--- src/rtl/adat_frame_reader.sv ---
// ADAT frame reader: pulls committed frames out of the bit-serial RAM as 8 x 24-bit samples.
// Optional ADAT_USER_BITS_EN: user bits ride in sample_o[3:0] of every word of a frame.
module adat_frame_reader #(
  parameter int CIRC_BUF_BITS = 3
) (
  input  logic                       clk_x4_i,
  input  logic                       reset_ni,
  input  logic                       has_sync_i,
  input  logic [CIRC_BUF_BITS-1:0]   last_good_frame_idx_i,
  input  logic [3:0]                 user_bits_i,
  output logic [CIRC_BUF_BITS+7:0]   ram_read_addr_o,
  input  logic                       ram_read_data_i,
  output logic [31:0]                sample_o,
  output logic [2:0]                 channel_o,
  output logic                       sample_valid_o,
  input  logic                       sample_ready_i,
  output logic                       overrun_o,
  output logic                       busy_o
);

  localparam int IW = CIRC_BUF_BITS;
  localparam logic [1:0] S_IDLE    = 2'd0;
  localparam logic [1:0] S_FETCH   = 2'd1;
  localparam logic [1:0] S_DRAIN   = 2'd2;
  localparam logic [1:0] S_PRESENT = 2'd3;

  logic [1:0]    state_q, state_d;
  logic [IW-1:0] idx_q, idx_d;
  logic          pending_q, pending_d;
  logic [IW-1:0] pend_idx_q, pend_idx_d;
  logic [IW-1:0] cur_idx_q, cur_idx_d;
  logic [2:0]    ch_q, ch_d;
  logic [4:0]    bit_q, bit_d;
  logic          drain_q, drain_d;
  logic          v1_q, v1_d;
  logic          v2_q, v2_d;
  logic [23:0]   sr_q, sr_d;
  logic [IW+7:0] addr_q, addr_d;
  logic [31:0]   sample_q, sample_d;
  logic          valid_q, valid_d;
  logic          overrun_q, overrun_d;
  logic [3:0]    user_q, user_d;
  logic [7:0]    low_byte;
  logic          new_frame;
  logic          take;

`ifdef ADAT_USER_BITS_EN
  assign low_byte = {4'h0, user_q};
`else
  logic unused_user;
  assign unused_user = ^user_q;
  assign low_byte = 8'h00;
`endif

  always_comb begin
    state_d    = state_q;
    pending_d  = pending_q;
    pend_idx_d = pend_idx_q;
    cur_idx_d  = cur_idx_q;
    ch_d       = ch_q;
    bit_d      = bit_q;
    drain_d    = drain_q;
    addr_d     = addr_q;
    sample_d   = sample_q;
    valid_d    = valid_q;
    user_d     = user_q;
    idx_d      = last_good_frame_idx_i;
    new_frame  = has_sync_i && (last_good_frame_idx_i != idx_q);
    take       = (state_q == S_IDLE) && pending_q && has_sync_i;
    overrun_d  = new_frame && pending_q && !take;
    v1_d       = (state_q == S_FETCH);
    v2_d       = v1_q;
    sr_d       = v2_q ? {sr_q[22:0], ram_read_data_i} : sr_q;
    // A frame committed in the same cycle as the take stays pending.
    if (take) pending_d = 1'b0;
    if (new_frame) begin
      pending_d  = 1'b1;
      pend_idx_d = last_good_frame_idx_i;
    end
    if (!has_sync_i) pending_d = 1'b0;
    unique case (1'b1)
      (state_q == S_IDLE): begin
        if (take) begin
          cur_idx_d = pend_idx_q;
          user_d    = user_bits_i;
          ch_d      = 3'd0;
          bit_d     = 5'd0;
          addr_d    = {pend_idx_q, 3'd0, 5'd0};
          state_d   = S_FETCH;
        end
      end
      (state_q == S_FETCH): begin
        if (bit_q == 5'd23) begin
          drain_d = 1'b0;
          state_d = S_DRAIN;
        end else begin
          bit_d  = bit_q + 5'd1;
          addr_d = {cur_idx_q, ch_q, bit_q + 5'd1};
        end
      end
      (state_q == S_DRAIN): begin
        if (drain_q) begin
          sample_d = {sr_d, low_byte};
          valid_d  = 1'b1;
          state_d  = S_PRESENT;
        end else begin
          drain_d = 1'b1;
        end
      end
      (state_q == S_PRESENT): begin
        if (sample_ready_i) begin
          valid_d = 1'b0;
          if (ch_q == 3'd7) begin
            state_d = S_IDLE;
          end else begin
            ch_d    = ch_q + 3'd1;
            bit_d   = 5'd0;
            addr_d  = {cur_idx_q, ch_q + 3'd1, 5'd0};
            state_d = S_FETCH;
          end
        end
      end
      default: ;
    endcase
  end

  always_ff @(posedge clk_x4_i or negedge reset_ni) begin
    if (!reset_ni) begin
      state_q    <= S_IDLE;
      idx_q      <= '0;
      pending_q  <= 1'b0;
      pend_idx_q <= '0;
      cur_idx_q  <= '0;
      ch_q       <= 3'd0;
      bit_q      <= 5'd0;
      drain_q    <= 1'b0;
      v1_q       <= 1'b0;
      v2_q       <= 1'b0;
      sr_q       <= 24'd0;
      addr_q     <= '0;
      sample_q   <= 32'd0;
      valid_q    <= 1'b0;
      overrun_q  <= 1'b0;
      user_q     <= 4'd0;
    end else begin
      state_q    <= state_d;
      idx_q      <= idx_d;
      pending_q  <= pending_d;
      pend_idx_q <= pend_idx_d;
      cur_idx_q  <= cur_idx_d;
      ch_q       <= ch_d;
      bit_q      <= bit_d;
      drain_q    <= drain_d;
      v1_q       <= v1_d;
      v2_q       <= v2_d;
      sr_q       <= sr_d;
      addr_q     <= addr_d;
      sample_q   <= sample_d;
      valid_q    <= valid_d;
      overrun_q  <= overrun_d;
      user_q     <= user_d;
    end
  end

  assign ram_read_addr_o = addr_q;
  assign sample_o        = sample_q;
  assign channel_o       = ch_q;
  assign sample_valid_o  = valid_q;
  assign overrun_o       = overrun_q;
  assign busy_o          = (state_q != S_IDLE);

endmodule

--- config.mk ---
export PLATFORM = asap7
export DESIGN_NAME = adat_frame_reader
export DESIGN_NICKNAME = d
export VERILOG_FILES = /design/src/rtl/adat_frame_reader.sv
export SDC_FILE = /design/constraint.sdc
export NUM_CORES = 1
export LEC_CHECK = 0
export BUFFER_PORTS_ARGS = -buffer_cell BUFx2_ASAP7_75t_R
export CAP_MARGIN = 5
export CORE_MARGIN = 1.5
export CORE_UTILIZATION = 57
export CORNER = BC
export CTS_CLUSTER_SIZE = 16
export DETAILED_ROUTE_END_ITERATION = 6
export GPL_TIMING_DRIVEN = 1
export HOLD_SLACK_MARGIN = 15.0
export PLACE_DENSITY = 0.81
export SYNTH_ARGS = -nofsm -noshare
export SYNTH_HDL_FRONTEND = slang
export SYNTH_SLANG_ARGS = --single-unit
--- constraint.sdc ---
# times in ps, capacitances in fF
create_clock -name clk_x4_i -period 230 [get_ports clk_x4_i]
set_input_delay 23 -clock clk_x4_i [delete_from_list [all_inputs] [get_ports clk_x4_i]]
set_output_delay 23 -clock clk_x4_i [all_outputs]
set_load 5 [all_outputs]
==> results.py, run 1 <==
metrics = {
    "clock_tree": {
        "clock_sinks": 79,
        "clk_pin_slew_ps": 28,
        "cts_buffers": 9,
        "clock-root-buffer": "BUFx2",
        "cts.path.max_buffers": 2,
        "cts_tree": "done",
        "htreeDepth": 3,
        "post-cts-setup-buffer-count": 0,
        "insertion_delay_ps": 49,
    },
    "floorplanning": {
        "die_h_um": 12.74,
        "start_util": 0.5886,
        "die_w_um": 12.74,
        "die-area_um2": 162.3,
        "rows": 35,
        "core_area_um2": 91.85,
        "boundaryPins": 61,
    },
    "synth": {
        "ys_types": 30,
        "ys_warn_count": 1,
        "synthFlopType": "DFFASRHQNx1",
        "synth_top_area_frac": 0.5539,
        "synth_area_leaders": "DFFASRHQNx1 55%, OA21x2 7.6%, AO21x1 5.5%",
        "yosysSeqAreaShare": 0.5539,
        "syn_area_per_cell_um2": 0.1502,
        "synth_most_common_cell": "DFFASRHQNx1",
        "synthCells": 360,
        "ys_seq_elements": 79,
        "synth_common_cells": "79 x DFFASRHQNx1, 58 x INVx1, 40 x OA21x2",
        "netlist_area_um2": 54.06,
        "ys_async_sr_fraction": 1.000,
        "yosys.area.top_type": "DFFASRHQNx1",
    },
    "critical_path": {
        "arrival_ps": 256,
        "cp-endpoint": "ram_read_addr_o[10]",
        "r2r_slack_ps": 10,
        "crit_buf_inv": 0,
        "crit_type": "reg2reg",
        "reg2reg_from": "state_q[0]",
        "r2r-end": "ram_read_addr_o[10]",
        "critical_path_peak_fanout": 18,
        "crit_path_max_incr_delay_ps": 67,
        "worstPathCellList": "OR2x2, OA31x2, OA211x2, NAND2x1, OA21x2",
        "required_ps": 266,
        "slowest_stage": "DFFASRHQNx1",
        "r2r_cells": 5,
        "cp.depth": 5,
        "setup.worst_path.start": "state_q[0]",
        "worstSetupStartpointType": "flop",
        "end_kind": "flop",
        "crit_family": "compound AO/OA/AOI/OAI gates",
    },
    "timing": {
        "setup_viol_count_final": 0,
        "rsz0062_at_grt": "false",
        "slew_violations": 0,
        "period_minus_slack_ps": 219.6,
        "worst_slew_pin_slew_ps": 74.07,
        "holdWs_ps": 19.82,
        "finClkSkew_ps": 4.621,
        "fin_crit_sh": 0.9548,
        "setup_tns_ps": 0,
        "fmax_ghz": 4.553,
        "finalHoldViolations": 0,
        "relSlewSlack": 0.7685,
        "setup_ws_ps": 10.39,
    },
    "finish": {
        "fin_nets": 530,
        "area_growth_pct": 21.76,
        "fillers": 485,
        "drive_gt1_frac": 0.3671,
        "diodes": 0,
        "final_area_um2": 65.83,
    },
    "power_and_ir_drop": {
        "irDropWorstVdd_mv": 9.761,
        "power.leakage_nw": 31.36,
        "p_total_mw": 2.438,
        "power_density_nw_per_um2": 37030,
    },
    "job": {
        "cap_viol_max_count": 0,
    },
    "place": {
        "place_ws_ps": 17.82,
        "port_buffers": 48,
        "dpl-instance-area_um2": 62.24,
        "gp_congestion": 0.5396,
        "hpwl_um": 643.9,
    },
    "detailed_routing": {
        "drcViolationCount": 0,
        "ant_nets": 0,
        "wire_per_inst_um": 1.524,
        "num_vias": 3472,
        "routed_wl_um": 904,
        "first_pass_iters": 4,
        "dr.first_iter.drc_count": 80,
        "avgViaCountPerCell": 5.855,
    },
    "global_route": {
        "grt_pass1_wl_mm": 1.528,
        "grt_pass1_vias": 3459,
        "gr-total-overflow": 0,
        "grt_max_degree": 34,
        "track_usage": 0.07052,
    },
    "min_path": {
        "min_path_type": "in2async",
    },
    "outcome": {
        "status": "finished clean",
    },
}
-- tightest hold or removal path, stage by stage --
cell and delay, ps:
BUFx2 10, BUFx2 11, BUFx2 11, BUFx2 16, BUFx6f 19
-- where the power goes --
part	switching, mW	internal [mW]	leakage (nW)
clock	0.183	0.155	1.32
combinational	0.697	0.496	20.7
sequential	0.115	0.791	9.35
-- layer usage --
metal	track usage	vias to the layer above	routed length [µm]
M1	-	1352	-
M2	0.1452	1886	327
M3	0.1526	193	471
M4	0.02698	41	82
M5	0.01875	0	22
M6	0	0	0
M7	0	-	0
-- state kept, by name, summed over array words and instances, names as in the netlist --
| signal | flops |
|---|---|
| channel_o | 3 |
| overrun_o | 1 |
| sample_o | 24 |
| state_q | 2 |
| v1_q | 1 |
| pend_idx_q | 3 |
| sample_valid_o | 1 |
| idx_q | 3 |
| pending_q | 1 |
| cur_idx_q | 3 |
| sr_q | 24 |
| v2_q | 1 |
| ram_read_addr_o | 6 |
| bit_q | 5 |
| drain_q | 1 |
-- metrics by stage --
step	util	std cells
6_report	0.7167	593
5_1_grt	0.7167	593
4_1_cts	0.7159	592
3_5_place_dp	0.6776	551
3_3_place_gp	0.6776	551
2_1_floorplan	-	445
-- layout by cell type, fill, tap and decap left out, types with 2 or more instances in the layout --
cell type,instances
AND2x2,32
BUFx3,10
XNOR2x2,6
AOI21x1,8
OR3x1,8
OA21x2,40
INVx1,58
AOI211x1,2
AND3x1,5
TIEHIx1,79
BUFx12,3
NOR2x1,4
AND4x1,4
DFFASRHQNx1,79
TIELOx1,8
OR2x2,4
NAND2x1,33
BUFx6f,2
AO21x1,34
BUFx2,84
NAND2x2,2
OAI21x1,4
OAI22x1,2
INVx2,3
-- worst min path at each step --
stage / start / to / slack [ps] / cells past startpoint
after global placement: last_good_frame_idx_i[0] / idx_q[0] / 27 / 1
after CTS: has_sync_i / pending_q / 15 / 4
after detailed placement: last_good_frame_idx_i[0] / idx_q[0] / 27 / 1
final: reset_ni / sr_q[20] / 20 / 5
after global routing: sample_ready_i / state_q[1] / 18 / 5
after floorplan: reset_ni / bit_q[0] / 6 / 0
-- kinds of logic after synthesis --
family                 share of synthesized area
AO/OA/AOI/OAI                             0.1810
XOR/XNOR                                 0.01780
buffers and inverters                    0.09169
flip-flops                                0.5539
other                                   0.001618
AND/OR/NAND/NOR                           0.1540
-- area by class of cell --
type	count	area, µm²	share of cell area
Tap cell	70	2.041	0.03101
Inverter	61	2.712	0.04120
Multi-Input combinational cell	194	19.07	0.2897
Sequential cell	79	29.95	0.4549
Clock buffer	13	1.429	0.02171
Tie cell	87	3.805	0.05781
Clock inverter	3	0.2624	0.003987
Timing Repair Buffer	86	6.561	0.09967
-- timing repair --
item,4_1_cts,5_1_grt
hold endpoints to repair,37,1
gates resized for setup,0,0
hold buffers,25,1
(Power assumes the default switching activity.)
==> run 2, diff against run 1 <==
BUFFER_PORTS_ARGS = -buffer_cell BUFx3_ASAP7_75t_R   (was -buffer_cell BUFx2_ASAP7_75t_R)
==> run 2 against run 1 <==
Compared with the run above:
- design area increased by 0.42%
- flip-flop and latch count unchanged
- critical path type unchanged
- critical endpoint is now ram_read_addr_o[6]
- sequential share of layout area decreased by 0.19 points
==> results.py, run 2 (synthesized netlist as in run 1, its figures left out) <==
metrics = {
    "outcome": {
        "status": "finished clean",
    },
    "detailed_routing": {
        "avgViaCountPerCell": 5.879,
        "ant_nets": 0,
        "wire_per_inst_um": 1.545,
        "first_pass_iters": 4,
        "dr.first_iter.drc_count": 81,
        "routed_wl_um": 910,
        "drcViolationCount": 0,
        "num_vias": 3463,
    },
    "floorplanning": {
        "boundaryPins": 61,
        "die_h_um": 12.74,
        "die_w_um": 12.74,
        "core_area_um2": 91.85,
        "rows": 35,
        "die-area_um2": 162.3,
        "start_util": 0.5886,
    },
    "place": {
        "port_buffers": 48,
        "dpl-instance-area_um2": 62.74,
        "hpwl_um": 640.9,
        "gp_congestion": 0.5362,
    },
    "critical_path": {
        "r2r-end": "ram_read_addr_o[6]",
        "worstSetupStartpointType": "flop",
        "critical_path_peak_fanout": 18,
        "reg2reg_from": "state_q[0]",
        "r2r_cells": 5,
        "cp-endpoint": "ram_read_addr_o[6]",
        "crit_type": "reg2reg",
        "required_ps": 264,
        "end_kind": "flop",
        "arrival_ps": 253,
        "r2r_slack_ps": 11,
        "setup.worst_path.start": "state_q[0]",
    },
    "power_and_ir_drop": {
        "power_density_nw_per_um2": 37710,
        "irDropWorstVdd_mv": 11.37,
        "p_total_mw": 2.493,
        "power.leakage_nw": 32.17,
    },
    "timing": {
        "finalHoldViolations": 0,
        "period_minus_slack_ps": 219.1,
        "rsz0062_at_grt": "false",
        "finClkSkew_ps": 5.460,
        "fmax_ghz": 4.565,
        "setup_viol_count_final": 0,
        "relSlewSlack": 0.4370,
        "holdWs_ps": 11.34,
        "fin_crit_sh": 0.9524,
        "slew_violations": 0,
        "setup_tns_ps": 0,
        "worst_slew_pin_slew_ps": 180.2,
    },
    "global_route": {
        "grt_pass1_vias": 3431,
        "track_usage": 0.07132,
        "gr-total-overflow": 0,
        "grt_pass1_wl_mm": 1.566,
        "grt_max_degree": 80,
    },
    "finish": {
        "final_cell_mix": "79 x DFFASRHQNx1, 79 x TIEHIx1, 59 x BUFx3",
        "diodes": 0,
        "area_growth_pct": 22.28,
        "fin_nets": 526,
        "drive_gt1_frac": 0.3622,
        "final_area_um2": 66.11,
    },
    "clock_tree": {
        "insertion_delay_ps": 48,
        "cts_buffers": 9,
        "clk_pin_slew_ps": 30,
        "post-cts-setup-buffer-count": 0,
        "clock_sinks": 79,
        "cts_tree": "done",
        "clock-root-buffer": "BUFx2",
        "htreeDepth": 3,
        "cts.path.max_buffers": 2,
    },
    "job": {
        "cap_viol_max_count": 0,
    },
    "min_path": {
        "min_path_type": "in2async",
    },
}
run 2: routing by layer:
layer | routed length, µm | vias up | track usage
M4 | 80 | 43 | 0.02212
M5 | 28 | 0 | 0.02149
M1 | - | 1344 | -
M3 | 478 | 193 | 0.1535
M7 | 0 | - | 0
M2 | 322 | 1883 | 0.1502
M6 | 0 | 0 | 0
run 2: worst max-delay path: stages, from the launching register on:
cell and delay, ps:
DFFASRHQNx1 67, OR2x2 28, OA31x2 19, OA211x2 49, NAND2x1 21, OA21x2 18
run 2: repair_timing:
action / CTS / global route
hold buffers: 23 / 0
endpoints found under the hold margin: 97 / 0
resized for setup: 0 / 0
run 2: final cells by class:
class                   count  area, µm²
flip-flops and latches     79      29.95
tie cells                  87      3.805
well taps                  70      2.041
fillers                   489      25.75
clock buffers              13      1.429
clock inverters             3     0.2624
repair buffers             82      6.838
inverters                  61      2.712
multi-input cells         194      19.07
run 2: worst min-delay path by stage:
stage                             startpoint      endpoint  slack [ps]  cells after the start
finish                              reset_ni  sample_o[30]          11                      2
global route                        reset_ni      sr_q[23]          17                      2
CTS                                 reset_ni  sample_o[30]          18                      2
detailed placement  last_good_frame_idx_i[0]      idx_q[0]          26                      1
global placement    last_good_frame_idx_i[0]      idx_q[0]          25                      1
floorplan                           reset_ni      bit_q[0]           6                      0
run 2: through the flow:
stage / std cells / utilization / setup slack [ps]
2_1_floorplan: 445 / - / 38.35
3_3_place_gp: 550 / 0.6830 / 20.66
3_5_place_dp: 550 / 0.6830 / 18.36
4_1_cts: 589 / 0.7197 / 12.56
5_1_grt: 589 / 0.7197 / 7.134
6_report: 589 / 0.7197 / 10.95
run 2: where the power goes:
part	switching (mW)	internal [mW]	leakage, nW
clock	0.185	0.155	1.32
sequential	0.115	0.792	9.35
combinational	0.704	0.540	21.5
==> run 3, diff against run 2 <==
CELL_PAD_IN_SITES_DETAIL_PLACEMENT = 2   (was unset)
CELL_PAD_IN_SITES_GLOBAL_PLACEMENT = 2   (was unset)
CORE_UTILIZATION = 39   (was 57)
PLACE_DENSITY = unset   (was 0.81)
PLACE_DENSITY_LB_ADDON = 0.1   (was unset)
==> run 3 against run 2 <==
Compared with the run above:
- final cell count increased by 2.9%
- global-route usage decreased by 0.82 points
- sequential share of layout area is 0.69 points lower
- core utilization is 23 points lower
==> results.py, run 3 (synthesized netlist as in run 1, its figures left out) <==
metrics = {
    "critical_path": {
        "reg2reg_from": "state_q[0]",
        "required_ps": 264,
        "worstSetupStartpointType": "flop",
        "arrival_ps": 245,
        "critical_path_peak_fanout": 14,
        "setup.worst_path.start": "state_q[0]",
        "end_kind": "flop",
        "crit_type": "reg2reg",
    },
    "finish": {
        "drive_gt1_frac": 0.3635,
        "fin_nets": 527,
        "final_cell_mix": "79 x DFFASRHQNx1, 79 x TIEHIx1, 58 x INVx1",
        "final_area_um2": 67.13,
        "fin_cells": 606,
        "diodes": 0,
        "multi_input_area_um2": 19.07,
        "seq_area_um2": 29.95,
        "area_growth_pct": 24.16,
        "fillers": 932,
    },
    "clock_tree": {
        "cts.path.max_buffers": 2,
        "insertion_delay_ps": 47,
        "cts_buffers": 9,
        "cts_tree": "done",
        "clock_sinks": 79,
        "htreeDepth": 3,
        "clock-root-buffer": "BUFx4",
        "clk_pin_slew_ps": 17,
        "cts_resized": 0,
        "post-cts-setup-buffer-count": 0,
    },
    "floorplanning": {
        "die_w_um": 14.77,
        "rows": 43,
        "die-area_um2": 218.2,
        "core_area_um2": 136.0,
        "boundaryPins": 61,
        "die_h_um": 14.77,
        "start_util": 0.3974,
    },
    "min_path": {
        "min_from": "sample_ready_i",
        "min_path_type": "in2reg",
    },
    "timing": {
        "finalHoldViolations": 0,
        "fin_crit_sh": 0.9177,
        "worst_slew_pin_slew_ps": 103.9,
        "fmax_ghz": 4.738,
        "setup_tns_ps": 0,
        "relSlewSlack": 0.6752,
        "period_minus_slack_ps": 211.1,
        "setup_viol_count_final": 0,
        "finClkSkew_ps": 2.756,
        "slew_violations": 0,
        "rsz0062_at_grt": "false",
    },
    "detailed_routing": {
        "routed_wl_mm": 1.054,
        "num_vias": 3458,
        "routed-wl-m3_um": 567,
        "wl_m4_um": 55,
        "wl_m2_um": 394,
        "ant_nets": 0,
        "first_pass_iters": 2,
        "dr.first_iter.drc_count": 77,
        "drcViolationCount": 0,
        "wire_per_inst_um": 1.739,
        "avgViaCountPerCell": 5.706,
    },
    "power_and_ir_drop": {
        "power.leakage_nw": 32.83,
        "p_total_mw": 2.533,
        "irDropWorstVdd_mv": 9.004,
        "power_density_nw_per_um2": 37730,
    },
    "global_route": {
        "gr-total-overflow": 0,
        "grt_pass1_vias": 3740,
        "grt_max_degree": 51,
        "track_usage": 0.06311,
        "grt_pass1_wl_mm": 1.760,
    },
    "outcome": {
        "status": "finished clean",
    },
    "job": {
        "cap_viol_max_count": 0,
    },
    "place": {
        "gp_congestion": 0.5028,
        "dp_cells": 564,
        "hpwl_um": 721.7,
        "port_buffers": 48,
        "dpl-instance-area_um2": 63.26,
    },
}
-- run 3: cell types whose count changed in the layout (fill, tap and decap cells not counted), sizes merged --
cell,delta
BUF,+3
INV,-2
-- run 3: cell type report --
cell class,count,share of cell area
Sequential cell,79,0.4461
Tie cell,87,0.05669
Inverter,61,0.04040
Tap cell,86,0.03736
Multi-Input combinational cell,194,0.2841
Timing Repair Buffer,83,0.1060
Clock inverter,1,0.001303
Clock buffer,15,0.02802
-- run 3: layer usage --
metal	share of wire	up-vias	GRT usage
M2	0.37	1942	0.1226
M4	0.052	48	0.02095
M7	0	-	0
M3	0.54	122	0.1394
M6	0	0	0
M5	0.034	0	0.02366
M1	-	1346	-
-- run 3: final timing paths --
| check | end | slack [ps] | cells past startpoint |
|---|---|---|---|
| max | bit_q[3] | 19 | 6 |
| min | state_q[1] | 20 | 5 |
| max reg2reg | bit_q[3] | 19 | 6 |
| min reg2reg | v2_q | 29 | 1 |
| max in group asynchronous | channel_o[2] | 168 | 5 |
| min in group asynchronous | sample_o[14] | 23 | 5 |
-- run 3: what timing repair did --
item | in CTS | in global routing
setup endpoints to repair | 0 | 0
hold buffers | 26 | 0
hold endpoints to repair | 47 | 0
-- run 3: critical path: stages, from the launching register on --
cell	delay [ps]
DFFASRHQNx1	60
BUFx3	32
INVx2	21
NAND2x1	20
INVx1	24
AND4x1	26
OR3x1	12
-- run 3: stage by stage --
stage | setup WS [ps] | utilization | hold WS, ps
floorplan | 38.35 | - | 6.097
global placement | 23.83 | 0.4650 | 25.45
detailed placement | 21.22 | 0.4650 | 25.47
CTS | 18.69 | 0.4934 | 17.74
global route | 11.67 | 0.4934 | 18.58
finish | 18.92 | 0.4934 | 20.17
-- run 3: power breakdown --
group	total (mW)	switching, mW	internal (mW)	leakage [nW]
Sequential	0.898	0.105	0.793	9.35
Combinational	1.25	0.716	0.536	21.9
Clock	0.383	0.179	0.204	1.60
